## config.mk

```make
export PLATFORM = ihp-sg13g2
export DESIGN_NAME = io_bridge
export DESIGN_NICKNAME = d
export VERILOG_FILES = /design/src/rtl/io_bridge.sv
export SDC_FILE = /design/constraint.sdc
export NUM_CORES = 1
export LEC_CHECK = 0
export ABC_CLOCK_PERIOD_IN_PS = 3400
export BUFFER_PORTS_ARGS = -buffer_cell sg13g2_buf_2
export CAP_MARGIN = 20
export CELL_PAD_IN_SITES_DETAIL_PLACEMENT = 0
export CELL_PAD_IN_SITES_GLOBAL_PLACEMENT = 1
export CORE_AREA = 25 25 185 188
export CTS_CLUSTER_DIAMETER = 40
export DETAILED_ROUTE_END_ITERATION = 7
export DIE_AREA = 0 0 210 213
export PLACE_DENSITY_LB_ADDON = 0.1
export SLEW_MARGIN = 40
export SYNTH_ARGS = -nofsm -noshare
export SYNTH_HDL_FRONTEND = slang
export SYNTH_SLANG_ARGS = --single-unit
```

## constraint.sdc

```tcl
create_clock -name clk_in -period 3.4 [get_ports clk_in]
set_input_delay 0.68 -clock clk_in [delete_from_list [all_inputs] [get_ports clk_in]]
set_output_delay 0.68 -clock clk_in [all_outputs]
set_load 0.02 [all_outputs]
```

## src/rtl/io_bridge.sv

```systemverilog
// CPU-side memory/IO bridge: routes accesses to RAM or to a small IO block with a UART TX FIFO,
// UART RX pop port, free-running cycle counter with byte-wise snapshot reads, and a stop flag.
module io_bridge #(
  parameter int unsigned TX_DEPTH    = 8,
  parameter int unsigned FULL_MARGIN = 2
) (
  input  logic        clk_in,
  input  logic        rst_in,
  input  logic        rdy_in,
  input  logic [31:0] cpu_a,
  input  logic [7:0]  cpu_dout,
  input  logic        cpu_wr,
  output logic [7:0]  cpu_din,
  output logic        io_buffer_full,
  output logic        ram_en,
  output logic        ram_wr,
  output logic [16:0] ram_a,
  output logic [7:0]  ram_dout,
  input  logic [7:0]  ram_din,
  output logic [7:0]  tx_data,
  output logic        tx_valid,
  input  logic        tx_ready,
  input  logic [7:0]  rx_data,
  input  logic        rx_valid,
  output logic        rx_ready,
  output logic        program_done,
  output logic        tx_overflow
);

  localparam int unsigned PtrW = $clog2(TX_DEPTH);
  localparam int unsigned CntW = PtrW + 1;
  localparam logic [CntW-1:0] DepthC  = CntW'(TX_DEPTH);
  localparam logic [CntW-1:0] FullThr = CntW'(TX_DEPTH - FULL_MARGIN);

  logic        is_io;
  logic [15:0] io_off;
  logic        io_rd;
  logic        io_wr;
  logic        unused_addr;

  assign is_io       = (cpu_a[17:16] == 2'b11);
  assign io_off      = cpu_a[15:0];
  assign io_rd       = rdy_in & is_io & ~cpu_wr;
  assign io_wr       = rdy_in & is_io & cpu_wr;
  assign unused_addr = ^cpu_a[31:18];

  assign ram_en   = rdy_in & ~is_io;
  assign ram_wr   = cpu_wr;
  assign ram_a    = cpu_a[16:0];
  assign ram_dout = cpu_dout;

  // Gated by reset so the RX source never sees a pop while the bridge is held in reset.
  assign rx_ready = rst_in & io_rd & (io_off == 16'h0000) & rx_valid;

  logic [31:0] cycle_q;
  logic [31:0] snap_q;
  logic [31:0] snap_d;
  logic        src_ram_q;
  logic [7:0]  rdata_q;
  logic [7:0]  io_rdata;

  always_comb begin
    io_rdata = 8'h00;
    snap_d   = snap_q;
    if (io_rd) begin
      case (io_off)
        16'h0000: io_rdata = rx_valid ? rx_data : 8'h00;
        16'h0004: begin
          io_rdata = cycle_q[7:0];
          snap_d   = cycle_q;
        end
        16'h0005: io_rdata = snap_q[15:8];
        16'h0006: io_rdata = snap_q[23:16];
        16'h0007: io_rdata = snap_q[31:24];
        default:  io_rdata = 8'h00;
      endcase
    end
  end

  assign cpu_din = src_ram_q ? ram_din : rdata_q;

  logic [7:0]      mem_q [TX_DEPTH];
  logic [CntW-1:0] count_q;
  logic [CntW-1:0] count_d;
  logic [PtrW-1:0] wr_ptr_q;
  logic [PtrW-1:0] wr_ptr_d;
  logic [PtrW-1:0] rd_ptr_q;
  logic [PtrW-1:0] rd_ptr_d;
  logic            push_req;
  logic [7:0]      push_data;
  logic            push;
  logic            pop;
  logic            drop;
  logic            stop_wr;
  logic            full_q;
  logic            done_q;
  logic            ovf_q;

  assign stop_wr   = io_wr & (io_off == 16'h0004);
  assign push_req  = (io_wr & (io_off == 16'h0000) & (cpu_dout != 8'h00)) | stop_wr;
  assign push_data = stop_wr ? 8'h00 : cpu_dout;
  assign tx_valid  = (count_q != '0);
  assign tx_data   = mem_q[rd_ptr_q];
  assign pop       = tx_valid & tx_ready;
  // A full FIFO still accepts a push when the head leaves in the same cycle.
  assign push      = push_req & ((count_q != DepthC) | pop);
  assign drop      = push_req & ~push;

  always_comb begin
    count_d  = count_q;
    wr_ptr_d = wr_ptr_q;
    rd_ptr_d = rd_ptr_q;
    if (push) begin
      wr_ptr_d = wr_ptr_q + PtrW'(1);
    end
    if (pop) begin
      rd_ptr_d = rd_ptr_q + PtrW'(1);
    end
    if (push && !pop) begin
      count_d = count_q + CntW'(1);
    end else if (pop && !push) begin
      count_d = count_q - CntW'(1);
    end
  end

  always_ff @(posedge clk_in) begin
    if (push) begin
      mem_q[wr_ptr_q] <= push_data;
    end
  end

  always_ff @(posedge clk_in or negedge rst_in) begin
    if (!rst_in) begin
      cycle_q   <= '0;
      snap_q    <= '0;
      src_ram_q <= 1'b0;
      rdata_q   <= 8'h00;
      count_q   <= '0;
      wr_ptr_q  <= '0;
      rd_ptr_q  <= '0;
      full_q    <= 1'b0;
      done_q    <= 1'b0;
      ovf_q     <= 1'b0;
    end else begin
      cycle_q <= cycle_q + 32'd1;
      if (rdy_in) begin
        src_ram_q <= ~is_io & ~cpu_wr;
        rdata_q   <= io_rdata;
        snap_q    <= snap_d;
      end
      count_q  <= count_d;
      wr_ptr_q <= wr_ptr_d;
      rd_ptr_q <= rd_ptr_d;
      full_q   <= (count_d >= FullThr);
      done_q   <= done_q | stop_wr;
      ovf_q    <= ovf_q | drop;
    end
  end

  assign io_buffer_full = full_q;
  assign program_done   = done_q;
  assign tx_overflow    = ovf_q;

endmodule

```

* Word-level counts from Yosys, hierarchy flattened
Memory sizes are Yosys's and may differ from the RTL's. Cells that the tools add are included. Widths: inputs -> output; s select.
Operators by class: add/sub/neg operators 5, $mul 0, div/mod/pow operators 0, $lt $le $gt $ge 1, eq/ne operators 6, shifts and indexed selects 0, muxes and demuxes 9, bitwise logic cells 21, reductions and logical operators 8
Operator list (count):
- $eq 16x3->1 const B | 4
- $pmux 8 s5 | 1
- $add 32x1->32 const B | 1
- $mux 8 | 4
- $logic_not 16->1 | 1
- $and 1x1->1 | 14
- $mux 4 | 2
- $reduce_bool 8->1 | 1
- $add 3x1->3 const B | 2
- $add 4x1->4 const B | 1
- $ge 4x3->1 const B | 1
- $ne 4x4->1 const B | 1
- $or 1x1->1 | 4
- $reduce_bool 4->1 | 1
- $sub 4x1->4 const B | 1
- $not 1->1 | 3
- $reduce_and 3->1 | 1
- $eq 2x2->1 const B | 1
- $logic_and 1x1->1 | 2
- $logic_not 1->1 | 2
- $mux 1 | 2
Word-level totals: flip-flop bits (word level) 86, bits in latches 0, bits in writable memories 64, ROM bits 0, bits of input ports 62, output and inout port bits 48, memories 1
Memory list:
- mem_q | words 8, bits a word 8, read ports 1, clocked after Yosys merged registers in 0, wr ports 1, RTL line 82 | logic [7:0] mem_q [TX_DEPTH];

* Logic depth before layout (Yosys ltp)
Gate-level depths: netlist of the first run.
depth in word-level cells 12, gate-level depth with buffers 9, depth with buffers taken out 5

* Least setup slack after synthesis of the first run
Ideal clock, no wire load.
path type input port to output port, from in cpu_a[10], to out rx_ready, arrival 1569 ps, required time 2720 ps, slack 1151 ps, cell stages on the path 5, path through nor4_2 -> buf_2 -> nand2_1 -> buf_1 -> nor4_1
Between the ends: longest elaborated chain between the ends 3
RTL lines:
- from (decl) | RTL line 10 | input logic [31:0] cpu_a,
- $logic_not 16->1 | RTL line 53 | assign rx_ready = rst_in & io_rd & (io_off == 16'h0000) & rx_valid;
- $and 1x1->1 (2 in a row) | RTL line 53
- to (decl) | RTL line 25 | output logic rx_ready,
No other way between the ends.

* Worst setup path in the final report of the first run
Ends and elaborated chain as after synthesis.

==> metrics.yaml, run 1 <==
synth_top_area_share_pct: 54.6
comb_power_share_pct: 10.7
tritoncts: "built"
vias: 4847
cap_violations: 0
metal2_usage_pct: 19.5
numClockSinks: 142
htree_levels: 5
grt_util_metal3_pct: 10.2
cts_setup_buffers: 0
nFillCells: 1255
cts_buffers: 49
yosys-top-cells-count: "dfrbpq_1, mux2_1, buf_1, xnor2_1, nand3_1"
clk_pin_slew_worst_paths_ns: 0.03
cts_resized: 0
die_h_um: 213
clockPowerShare_pct: 41.1
ir_drop_mv: 2.25
start_kind: "primary input"
violations: "max-fanout violations"
min-delay-path-class: "flop to flop"
p_int_mw: 4.03
p_sw_share_pct: 17.2
seqCellArea_um2: 6960
yosysUniqueCellTypes: 32
wire_per_inst_um: 30.3
cts_buffer_depth: 3
max_freq_mhz: 406
initial_core_util_pct: 50.3
ant_nets: 0
dp.cells: 724
tightestPinTransition_ns: 0.415
ys_seq_area_share_pct: 54.6
clk_latency_ns: 0.37
synthMostInstantiatedCell: "dfrbpq_1"
die_area_um2: 44700
dieWidth_um: 210
placed_area_um2: 13700
area_growth_pct: 20.3
placeableCoreArea_um2: 25300
skew_ns: 0.00786
setup_viol_count_final: 0
slew_viol_final: 0
diodes: 0
endpoint_kind: "output pin"
cts_root_buf: "buf_8"
ys_top_cells_by_area: "dfrbpq_1, mux2_1, mux4_1"
synth-seq-cells: 142
grt-busiest-layer: "Metal2"
drv_fanout: 1
num_rows: 42
synth_cells: 601
nets: 837
finalHoldViolCount: 0
status: "finished, violations left"
synth_ff_type: "dfrbpq_1"
gp_congestion: 0.528
grt_pass1_wl_um: 36500
dr.pass1.iters: 4
nWellTaps: 0
critPathKind: "primary input to output pin"
metal4_usage_pct: 0.206
period_minus_slack_ns: 2.46
wirelength_um: 23900
grt_use_total_pct: 7.20
yosys.area.top_type: "dfrbpq_1"
crit_arrival_ns: 1.78
boundaryPins: 110
ctsHoldBuffers: 0
critPathMaxFanout: 5
post-route-util_pct: 60.6
hold_ws_ns: 0.276
via_per_inst: 6.16
setup_tns_ns: 0
power.switching_uw: 839
drt-initial-drc-count: 321
grt_pass1_vias: 5100
grt_max_degree: 17
hpwl_um: 18100
final_area_um2: 15300
fin_cells: 787
io_buffers: 95
synth_area_per_cell_um2: 21.2
p_seq_share_pct: 48.2
antenna_found_initial: 0
leakage_nw: 732
ys_warn_count: 1
multi_input_area_um2: 5100
gr-total-overflow: 0
crit_required_ns: 2.72
rsz0062_at_grt: "no"
relSlewSlack_pct: 83.4
syn_area_um2: 12700
power_per_cell_area_nw_per_um2: 318
drive_above_1_share_pct: 18.9
period_share_pct: 72.4
drc: 0
-- state kept, by name (all words and copies together) (netlist names) --
signal	flops
count_q	4
tx_overflow	1
mem_q	64
rdata_q	8
snap_q	24
rd_ptr_q	3
cycle_q	32
program_done	1
src_ram_q	1
wr_ptr_q	3
io_buffer_full	1
-- cell usage in the layout (no fill, tap or decap), types with 7 or more instances in the layout --
cell type / synthesis / layout
nor4_1: 8 / 8
nand2_1: 20 / 20
a22oi_1: 10 / 10
nand2b_1: 9 / 9
buf_8: 0 / 33
a21oi_1: 19 / 19
o21ai_1: 21 / 21
xnor2_1: 30 / 30
buf_2: 14 / 95
mux2_1: 103 / 103
nor2b_1: 19 / 19
mux4_1: 16 / 16
dfrbpq_1: 142 / 142
buf_1: 56 / 39
inv_1: 15 / 29
nor3_1: 14 / 14
nand4_1: 11 / 11
nand3_1: 26 / 26
nor2_1: 18 / 18
buf_16: 0 / 16
or4_1: 7 / 7
tiehi: 1 / 64
-- logic make-up after synthesis --
kind of cell	synth area share [%]
buffers and inverters	5.29
AND/OR/NAND/NOR	12.2
XOR/XNOR	4.10
AO/OA/AOI/OAI	4.24
flip-flops	54.6
multiplexers	19.5
other	0.0570
-- worst max-delay path, cell delays in order --
cell     delay, ns
buf_2         0.06
nor4_2        0.29
nand2_1       0.27
nor4_1        0.29
buf_2         0.18
-- stage by stage --
stage / worst slack [ns] / total power, mW
finish: 0.937 / 4.87
global route: 0.846 / 5.01
CTS: 0.955 / 4.89
detailed placement: 0.959 / 2.89
global placement: 0.983 / 2.88
floorplan: 1.15 / 2.77
-- per-layer routing --
layer   vias to the layer above  wire length [µm]
Metal1                     2539                 -
Metal2                     2211             13400
Metal3                       97              9440
Metal5                        -                 0
Metal4                        0              1020
-- final cells by class --
type | count | area share [%]
multi-input cells | 369 | 33.3
flip-flops and latches | 142 | 45.4
inverters | 15 | 0.533
tie cells | 64 | 3.03
clock inverters | 14 | 0.497
repair buffers | 134 | 7.47
clock buffers | 49 | 9.82
-- power groups by stage --
stage	Combinational (mW)	Clock [mW]	Sequential (mW)
after detailed placement	0.528	0	2.36
after CTS	0.529	2.02	2.35
after global routing	0.556	2.10	2.35
after floorplan	0.431	0	2.34
after global placement	0.523	0	2.36
final	0.523	2.00	2.35
-- final timing paths --
kind,startpoint,end,slack [ns],depth (start not counted)
setup / recovery,cpu_a[10],rx_ready,0.94,5
setup reg to reg,count_q[0]$_DFF_PN0_,mem_q[3][1]$_DFFE_PP_,1.68,6
hold / removal,rd_ptr_q[2]$_DFFE_PN0P_,rd_ptr_q[2]$_DFFE_PN0P_,0.28,1
max in group asynchronous,rst_in,wr_ptr_q[0]$_DFFE_PN0P_,1.92,5
hold reg to reg,rd_ptr_q[2]$_DFFE_PN0P_,rd_ptr_q[2]$_DFFE_PN0P_,0.28,1
min in group asynchronous,rst_in,cycle_q[27]$_DFF_PN0_,0.74,2
(Power assumes the default switching activity.)
==> run 2: changes to the inputs <==
--- a/config.mk
+++ b/config.mk
@@ -5,15 +5,16 @@
 export SDC_FILE = /design/constraint.sdc
 export NUM_CORES = 1
 export LEC_CHECK = 0
-export ABC_CLOCK_PERIOD_IN_PS = 3400
+export ABC_AREA = 1
+export ABC_CLOCK_PERIOD_IN_PS = 2050
 export BUFFER_PORTS_ARGS = -buffer_cell sg13g2_buf_2
 export CAP_MARGIN = 20
 export CELL_PAD_IN_SITES_DETAIL_PLACEMENT = 0
 export CELL_PAD_IN_SITES_GLOBAL_PLACEMENT = 1
-export CORE_AREA = 25 25 185 188
+export CORE_AREA = 25 25 199 202
 export CTS_CLUSTER_DIAMETER = 40
 export DETAILED_ROUTE_END_ITERATION = 7
-export DIE_AREA = 0 0 210 213
+export DIE_AREA = 0 0 224 227
 export PLACE_DENSITY_LB_ADDON = 0.1
 export SLEW_MARGIN = 40
 export SYNTH_ARGS = -nofsm -noshare
==> constraint.sdc (replaced) <==
create_clock -name clk_in -period 2.05 [get_ports clk_in]
set_input_delay 0.41 -clock clk_in [delete_from_list [all_inputs] [get_ports clk_in]]
set_output_delay 0.41 -clock clk_in [all_outputs]
set_load 0.02 [all_outputs]
==> run 2 against run 1 <==
Against the previous run: the run still ends with max-fanout violations unresolved; synthesized cell count increased by 26%; clock power is 67% higher; design area increased by 1.3%; via count rose by 16%; first-iteration DRC count down 25%; critical endpoint is now tx_data[0]; largest power group unchanged.
==> metrics.yaml, run 2 <==
ctsHoldBuffers: 0  # unchanged
critPathMaxFanout: 8  # +3
finalHoldViolCount: 0  # unchanged
die_h_um: 227  # +6.6%
critPathKind: "flop to output pin"
skew_ns: 0.00917  # +0.00131 ns
regToRegStartpoint: "cycle_q[0]$_DFF_PN0_"
drc: 0  # unchanged
synth_ff_type: "dfrbpq_1"
synthMostInstantiatedCell: "dfrbpq_1"
endpoint_kind: "output pin"
cap_violations: 0  # unchanged
htree_levels: 5  # unchanged
cts_buffer_depth: 3  # unchanged
yosys.area.top_type: "dfrbpq_1"
area_growth_pct: 27.1
relSlewSlack_pct: 84.6  # +1.1 points
nWellTaps: 0  # unchanged
min-delay-path-class: "primary input to flop"
worstHoldStart: "rdy_in"
tightestPinTransition_ns: 0.387  # -0.0282 ns
rsz0062_at_grt: "yes"
grt_max_degree: 17  # unchanged
drt-initial-drc-count: 240  # -25%
period_share_pct: 92.1
synth_top_area_share_pct: 57.0  # +2.3 points
dieWidth_um: 224  # +6.7%
status: "finished, violations left"
synth_area_per_cell_um2: 16.1  # -24%
placeableCoreArea_um2: 30100  # +19%
period_minus_slack_ns: 1.89
largest-register: "mem_q"
power_per_cell_area_nw_per_um2: 522  # +64%
place_ws_ns: -0.125  # -1.08 ns
grt_use_total_pct: 6.71  # -0.49 points
regToRegEndpoint: "cycle_q[28]$_DFF_PN0_"
syn_area_um2: 12200  # -4.1%
placed_area_um2: 13800  # +0.71%
setup_slack_ns: 0.161  # -0.776 ns
wire_per_inst_um: 25.2  # -17%
yosys-top-cells-count: "dfrbpq_1, nand2_1, o21ai_1, inv_1, buf_1"
gr-total-overflow: 0  # unchanged
diodes: 0  # unchanged
initial_core_util_pct: 40.5  # -9.8 points
die_area_um2: 50800  # +14%
num_rows: 46  # +9.5%
cts_buffers: 49  # unchanged
top_regs: "mem_q (64), cycle_q (32), snap_q (24)"
crit_required_ns: 1.64  # -1.08 ns
hpwl_um: 20100  # +11%
numClockSinks: 142  # unchanged
cts_root_buf: "buf_8"
mostFrequentLayoutCell: "dfrbpq_1"
via_per_inst: 5.56  # -9.7%
synth_cells: 757  # +26%
largest_reg_flops: 64  # unchanged
drv_fanout: 1  # unchanged
antenna_found_initial: 0  # unchanged
grt_pass1_wl_um: 39300  # +7.7%
synth-seq-cells: 142  # unchanged
tritoncts: "built"
mostFrequentLayoutCells: "dfrbpq_1, nand2_1, buf_2, o21ai_1, inv_1"
total_power_mw: 8.10  # +66%
final_area_um2: 15500  # +1.3%
dr.pass1.iters: 4  # unchanged
grt_pass1_vias: 5797  # +14%
drive_above_1_share_pct: 19.0  # +0.11 points
crit_arrival_ns: 1.48  # -0.30 ns
ys_top_cells_by_area: "dfrbpq_1, nand2_1, o21ai_1"
post-route-util_pct: 51.5  # -9.1 points
gp_congestion: 0.542  # +2.6%
violations: "max-fanout violations"
ys_warn_count: 1  # unchanged
clk_latency_ns: 0.37  # about the same
r2r_slack_ns: 0.16  # -1.52 ns
nets: 1058  # +26%
vias: 5606  # +16%
setup_tns_ns: 0  # unchanged
wirelength_um: 25400  # +6.6%
yosysUniqueCellTypes: 29  # -9.4%
start_kind: "flop"
clk_pin_slew_worst_paths_ns: 0.02  # about the same
ys_seq_area_share_pct: 57.0  # +2.3 points
ant_nets: 0  # unchanged
leakage_nw: 998  # +36%
slew_viol_final: 0  # unchanged
boundaryPins: 110  # unchanged
ff2ff_path_depth: 15  # +9
io_buffers: 95  # unchanged
endpoint: "tx_data[0]"
setup_viol_count_final: 0  # unchanged
max_freq_mhz: 529
startpoint: "rd_ptr_q[0]$_DFFE_PN0P_"
ir_drop_mv: 12.1  # +440%
-- run 2: metrics by stage --
| stage | cells | hold WS, ns |
|---|---|---|
| 6_report | 1008 | 0.216 |
| 5_1_grt | 1008 | 0.211 |
| 4_1_cts | 1000 | 0.205 |
| 3_5_place_dp | 937 | 0.276 |
| 3_3_place_gp | 937 | 0.271 |
| 2_1_floorplan | 820 | 0.260 |
-- run 2: kinds of logic after synthesis --
kind of cell | count (synthesis) | share of synthesized area (%)
muxes | 8 | 1.19
DFF | 142 | 57.0
buffers and inverters | 144 | 7.34
and+or+nand+nor | 259 | 17.1
AOI/OAI and AO/OA | 176 | 14.1
other | 1 | 0.0594
xor gates and xnor gates | 27 | 3.21
-- run 2: what timing repair did --
action,4_1_cts,5_1_grt
resized for setup,1,10
setup buffers,0,8
pin swaps,0,2
endpoints found under the hold margin,0,0
endpoints found under the setup margin,2,16
-- run 2: worst min-delay path by stage --
stage | end | depth (start not counted) | slack (ns)
after floorplan | cycle_q[18]$_DFF_PN0_ | 1 | 0.26
after global placement | cycle_q[20]$_DFF_PN0_ | 1 | 0.27
after detailed placement | cycle_q[12]$_DFF_PN0_ | 1 | 0.28
after CTS | src_ram_q$_DFFE_PN0P_ | 2 | 0.21
after global routing | src_ram_q$_DFFE_PN0P_ | 2 | 0.21
final | src_ram_q$_DFFE_PN0P_ | 2 | 0.22
-- run 2: area by class of cell --
type	count	area, µm²
Clock buffer	49	1500
Clock inverter	14	76.2
Fill cell	1741	14600
Inverter	87	477
Multi-Input combinational cell	470	4370
Sequential cell	142	6960
Tie cell	64	464
Timing Repair Buffer	182	1670
-- run 2: worst max-delay path: stages, from the launching register on --
cell	delay [ns]
dfrbpq_1	0.27
buf_1	0.16
buf_2	0.15
mux2_1	0.19
a221oi_1	0.13
a22oi_1	0.09
buf_2	0.12
-- run 2: layer usage --
layer   vias up  wire length (µm)  global-route usage (%)  share of wire, %
Metal1     3019                 -                       -                 -
Metal3       72              9460                    9.05                37
Metal5        -                 0                       0                 0
Metal2     2515             15300                    18.8                60
Metal4        0               666                   0.181               2.6
-- run 2: power by group --
| part | switching (mW) | total (mW) | internal (mW) |
|---|---|---|---|
| combinational | 0.597 | 0.906 | 0.309 |
| sequential | 0.0574 | 3.86 | 3.80 |
| clock | 0.997 | 3.33 | 2.33 |
==> run 3: changes to the inputs <==
--- a/config.mk
+++ b/config.mk
@@ -5,7 +5,6 @@
 export SDC_FILE = /design/constraint.sdc
 export NUM_CORES = 1
 export LEC_CHECK = 0
-export ABC_AREA = 1
 export ABC_CLOCK_PERIOD_IN_PS = 2050
 export BUFFER_PORTS_ARGS = -buffer_cell sg13g2_buf_2
 export CAP_MARGIN = 20
@@ -16,6 +15,7 @@
 export DETAILED_ROUTE_END_ITERATION = 7
 export DIE_AREA = 0 0 224 227
 export PLACE_DENSITY_LB_ADDON = 0.1
+export SETUP_SLACK_MARGIN = 0.1
 export SLEW_MARGIN = 40
 export SYNTH_ARGS = -nofsm -noshare
 export SYNTH_HDL_FRONTEND = slang
==> run 3 against run 2 <==
Against the previous run: the flow still finishes with violations (max-fanout violations); combinational power shrank 3.9%; critical path type unchanged; die area unchanged; critical path depth down 2; highest routed layer unchanged; global-route usage down 0.25 points; non-clock buffer count is 40 lower.
==> metrics.yaml, run 3 (synthesized netlist as in run 1, its figures left out) <==
status: "finished, violations left"
violations: "max-fanout violations"
whs_path_depth: 3  # +1
ff2ff_path_depth: 5  # -10
tightestPinTransition_ns: 0.423  # +0.0364 ns
setup_tns_ns: 0  # unchanged
cts_setup_buffers: 0  # unchanged
slew_viol_final: 0  # unchanged
setup_viol_count_final: 0  # unchanged
power_per_cell_area_nw_per_um2: 526  # +0.89%
critPathKind: "flop to output pin"
grt_use_total_pct: 6.47  # -0.25 points
wirelength_um: 24700  # -3.0%
die_area_um2: 50800  # unchanged
cts_resized: 0  # -1
crit_required_ns: 1.64  # about the same
htree_levels: 5  # unchanged
gr-total-overflow: 0  # unchanged
ctsHoldBuffers: 0  # unchanged
boundaryPins: 110  # unchanged
dp.cells: 732  # -22%
skew_ns: 0.0105  # +0.00137 ns
diodes: 0  # unchanged
endpoint_kind: "output pin"
fin_cells: 795  # -21%
numClockSinks: 142  # unchanged
drv_fanout: 1  # unchanged
drive_above_1_share_pct: 20.4  # +1.3 points
critPathMaxFanout: 7  # -1
start_kind: "flop"
via_per_inst: 6.13  # +10%
grt_pass1_wl_um: 37300  # -5.2%
nets: 845  # -20%
dr.pass1.iters: 5  # +1
dieWidth_um: 224  # unchanged
vias: 4875  # -13%
die_h_um: 227  # unchanged
cap_violations: 0  # unchanged
clk_latency_ns: 0.37  # about the same
crit_arrival_ns: 1.39  # -0.09 ns
rsz0062_at_grt: "no"
max_freq_mhz: 556  # +5.0%
grt_pass1_vias: 5256  # -9.3%
period_minus_slack_ns: 1.80  # -0.0893 ns
period_share_pct: 87.8  # -4.4 points
nWellTaps: 0  # unchanged
placeableCoreArea_um2: 30100  # unchanged
largest_reg_flops: 64  # unchanged
clk_pin_slew_worst_paths_ns: 0.02  # about the same
finalHoldViolCount: 0  # unchanged
setup_slack_ns: 0.250  # +0.0893 ns
hpwl_um: 18800  # -6.5%
ant_nets: 0  # unchanged
cts_buffer_depth: 3  # unchanged
largest-register: "mem_q"
leakage_nw: 1020  # +2.4%
wire_per_inst_um: 31.1  # +23%
cts_buffers: 49  # unchanged
area_growth_pct: 21.0
grt_max_degree: 17  # unchanged
min-delay-path-class: "primary input to flop"
drc: 0  # unchanged
mostFrequentLayoutCells: "dfrbpq_1, buf_2, mux2_1, tiehi, buf_1"
io_buffers: 95  # unchanged
nFillCells: 1633  # -6.2%
ir_drop_mv: 4.45  # -63%
top_regs: "mem_q (64), cycle_q (32), snap_q (24)"
drt-initial-drc-count: 181  # -25%
tritoncts: "built"
cts_root_buf: "buf_8"
num_rows: 46  # unchanged
initial_core_util_pct: 42.3  # +1.7 points
mostFrequentLayoutCell: "dfrbpq_1"
gp_congestion: 0.510  # -5.9%
place_ws_ns: 0.0779  # +0.203 ns
antenna_found_initial: 0  # unchanged
relSlewSlack_pct: 83.1  # -1.5 points
run 3: worst paths after layout:
check                      slack [ns]               startpoint                     end
min in group asynchronous        0.31                   rst_in   src_ram_q$_DFFE_PN0P_
hold / removal                   0.28                   rdy_in   src_ram_q$_DFFE_PN0P_
setup reg to reg                 0.40     count_q[0]$_DFF_PN0_   mem_q[7][3]$_DFFE_PP_
hold reg to reg                  0.28    cycle_q[31]$_DFF_PN0_   cycle_q[31]$_DFF_PN0_
max in group asynchronous        0.93                   rst_in  snap_q[31]$_DFFE_PN0P_
setup / recovery                 0.25  rd_ptr_q[0]$_DFFE_PN0P_              tx_data[2]
run 3: layout make-up:
| type | instances | area, µm² | area share, % |
|---|---|---|---|
| sequential | 142 | 6960 | 45.1 |
| multi-input combinational | 369 | 5100 | 33.1 |
| clock buffer | 49 | 1500 | 9.76 |
| timing repair buffer | 142 | 1220 | 7.95 |
| tie | 64 | 464 | 3.01 |
| inverter | 15 | 81.6 | 0.530 |
| clock inverter | 14 | 76.2 | 0.495 |
run 3: stage by stage:
stage / power (mW) / area [µm²] / hold slack, ns / util [%]
3_5_place_dp: 4.81 / 13800 / 0.273 / 45.9
5_1_grt: 8.35 / 15400 / 0.260 / 51.1
6_report: 8.11 / 15400 / 0.279 / 51.1
4_1_cts: 8.16 / 15400 / 0.265 / 51.1
3_3_place_gp: 4.80 / 13800 / 0.269 / 45.9
2_1_floorplan: 4.60 / 13200 / 0.260 / -
run 3: report_power, final:
part / switching (mW) / internal, mW
registers: 0.0601 / 3.84
clock network: 1.01 / 2.33
logic: 0.358 / 0.513
run 3: per-layer routing:
layer	routed length [µm]	up-vias	part of all wire (%)	GRT usage, %
Metal1	-	2547	-	-
Metal2	14400	2240	58	17.3
Metal3	9720	88	39	9.37
Metal4	595	0	2.4	0.112
Metal5	0	-	0	0
run 3: worst max-delay path, cell delays in order (launching register included):
cell and delay, ns:
dfrbpq_1 0.25, buf_2 0.23, mux4_1 0.28, mux2_1 0.15, buf_2 0.11
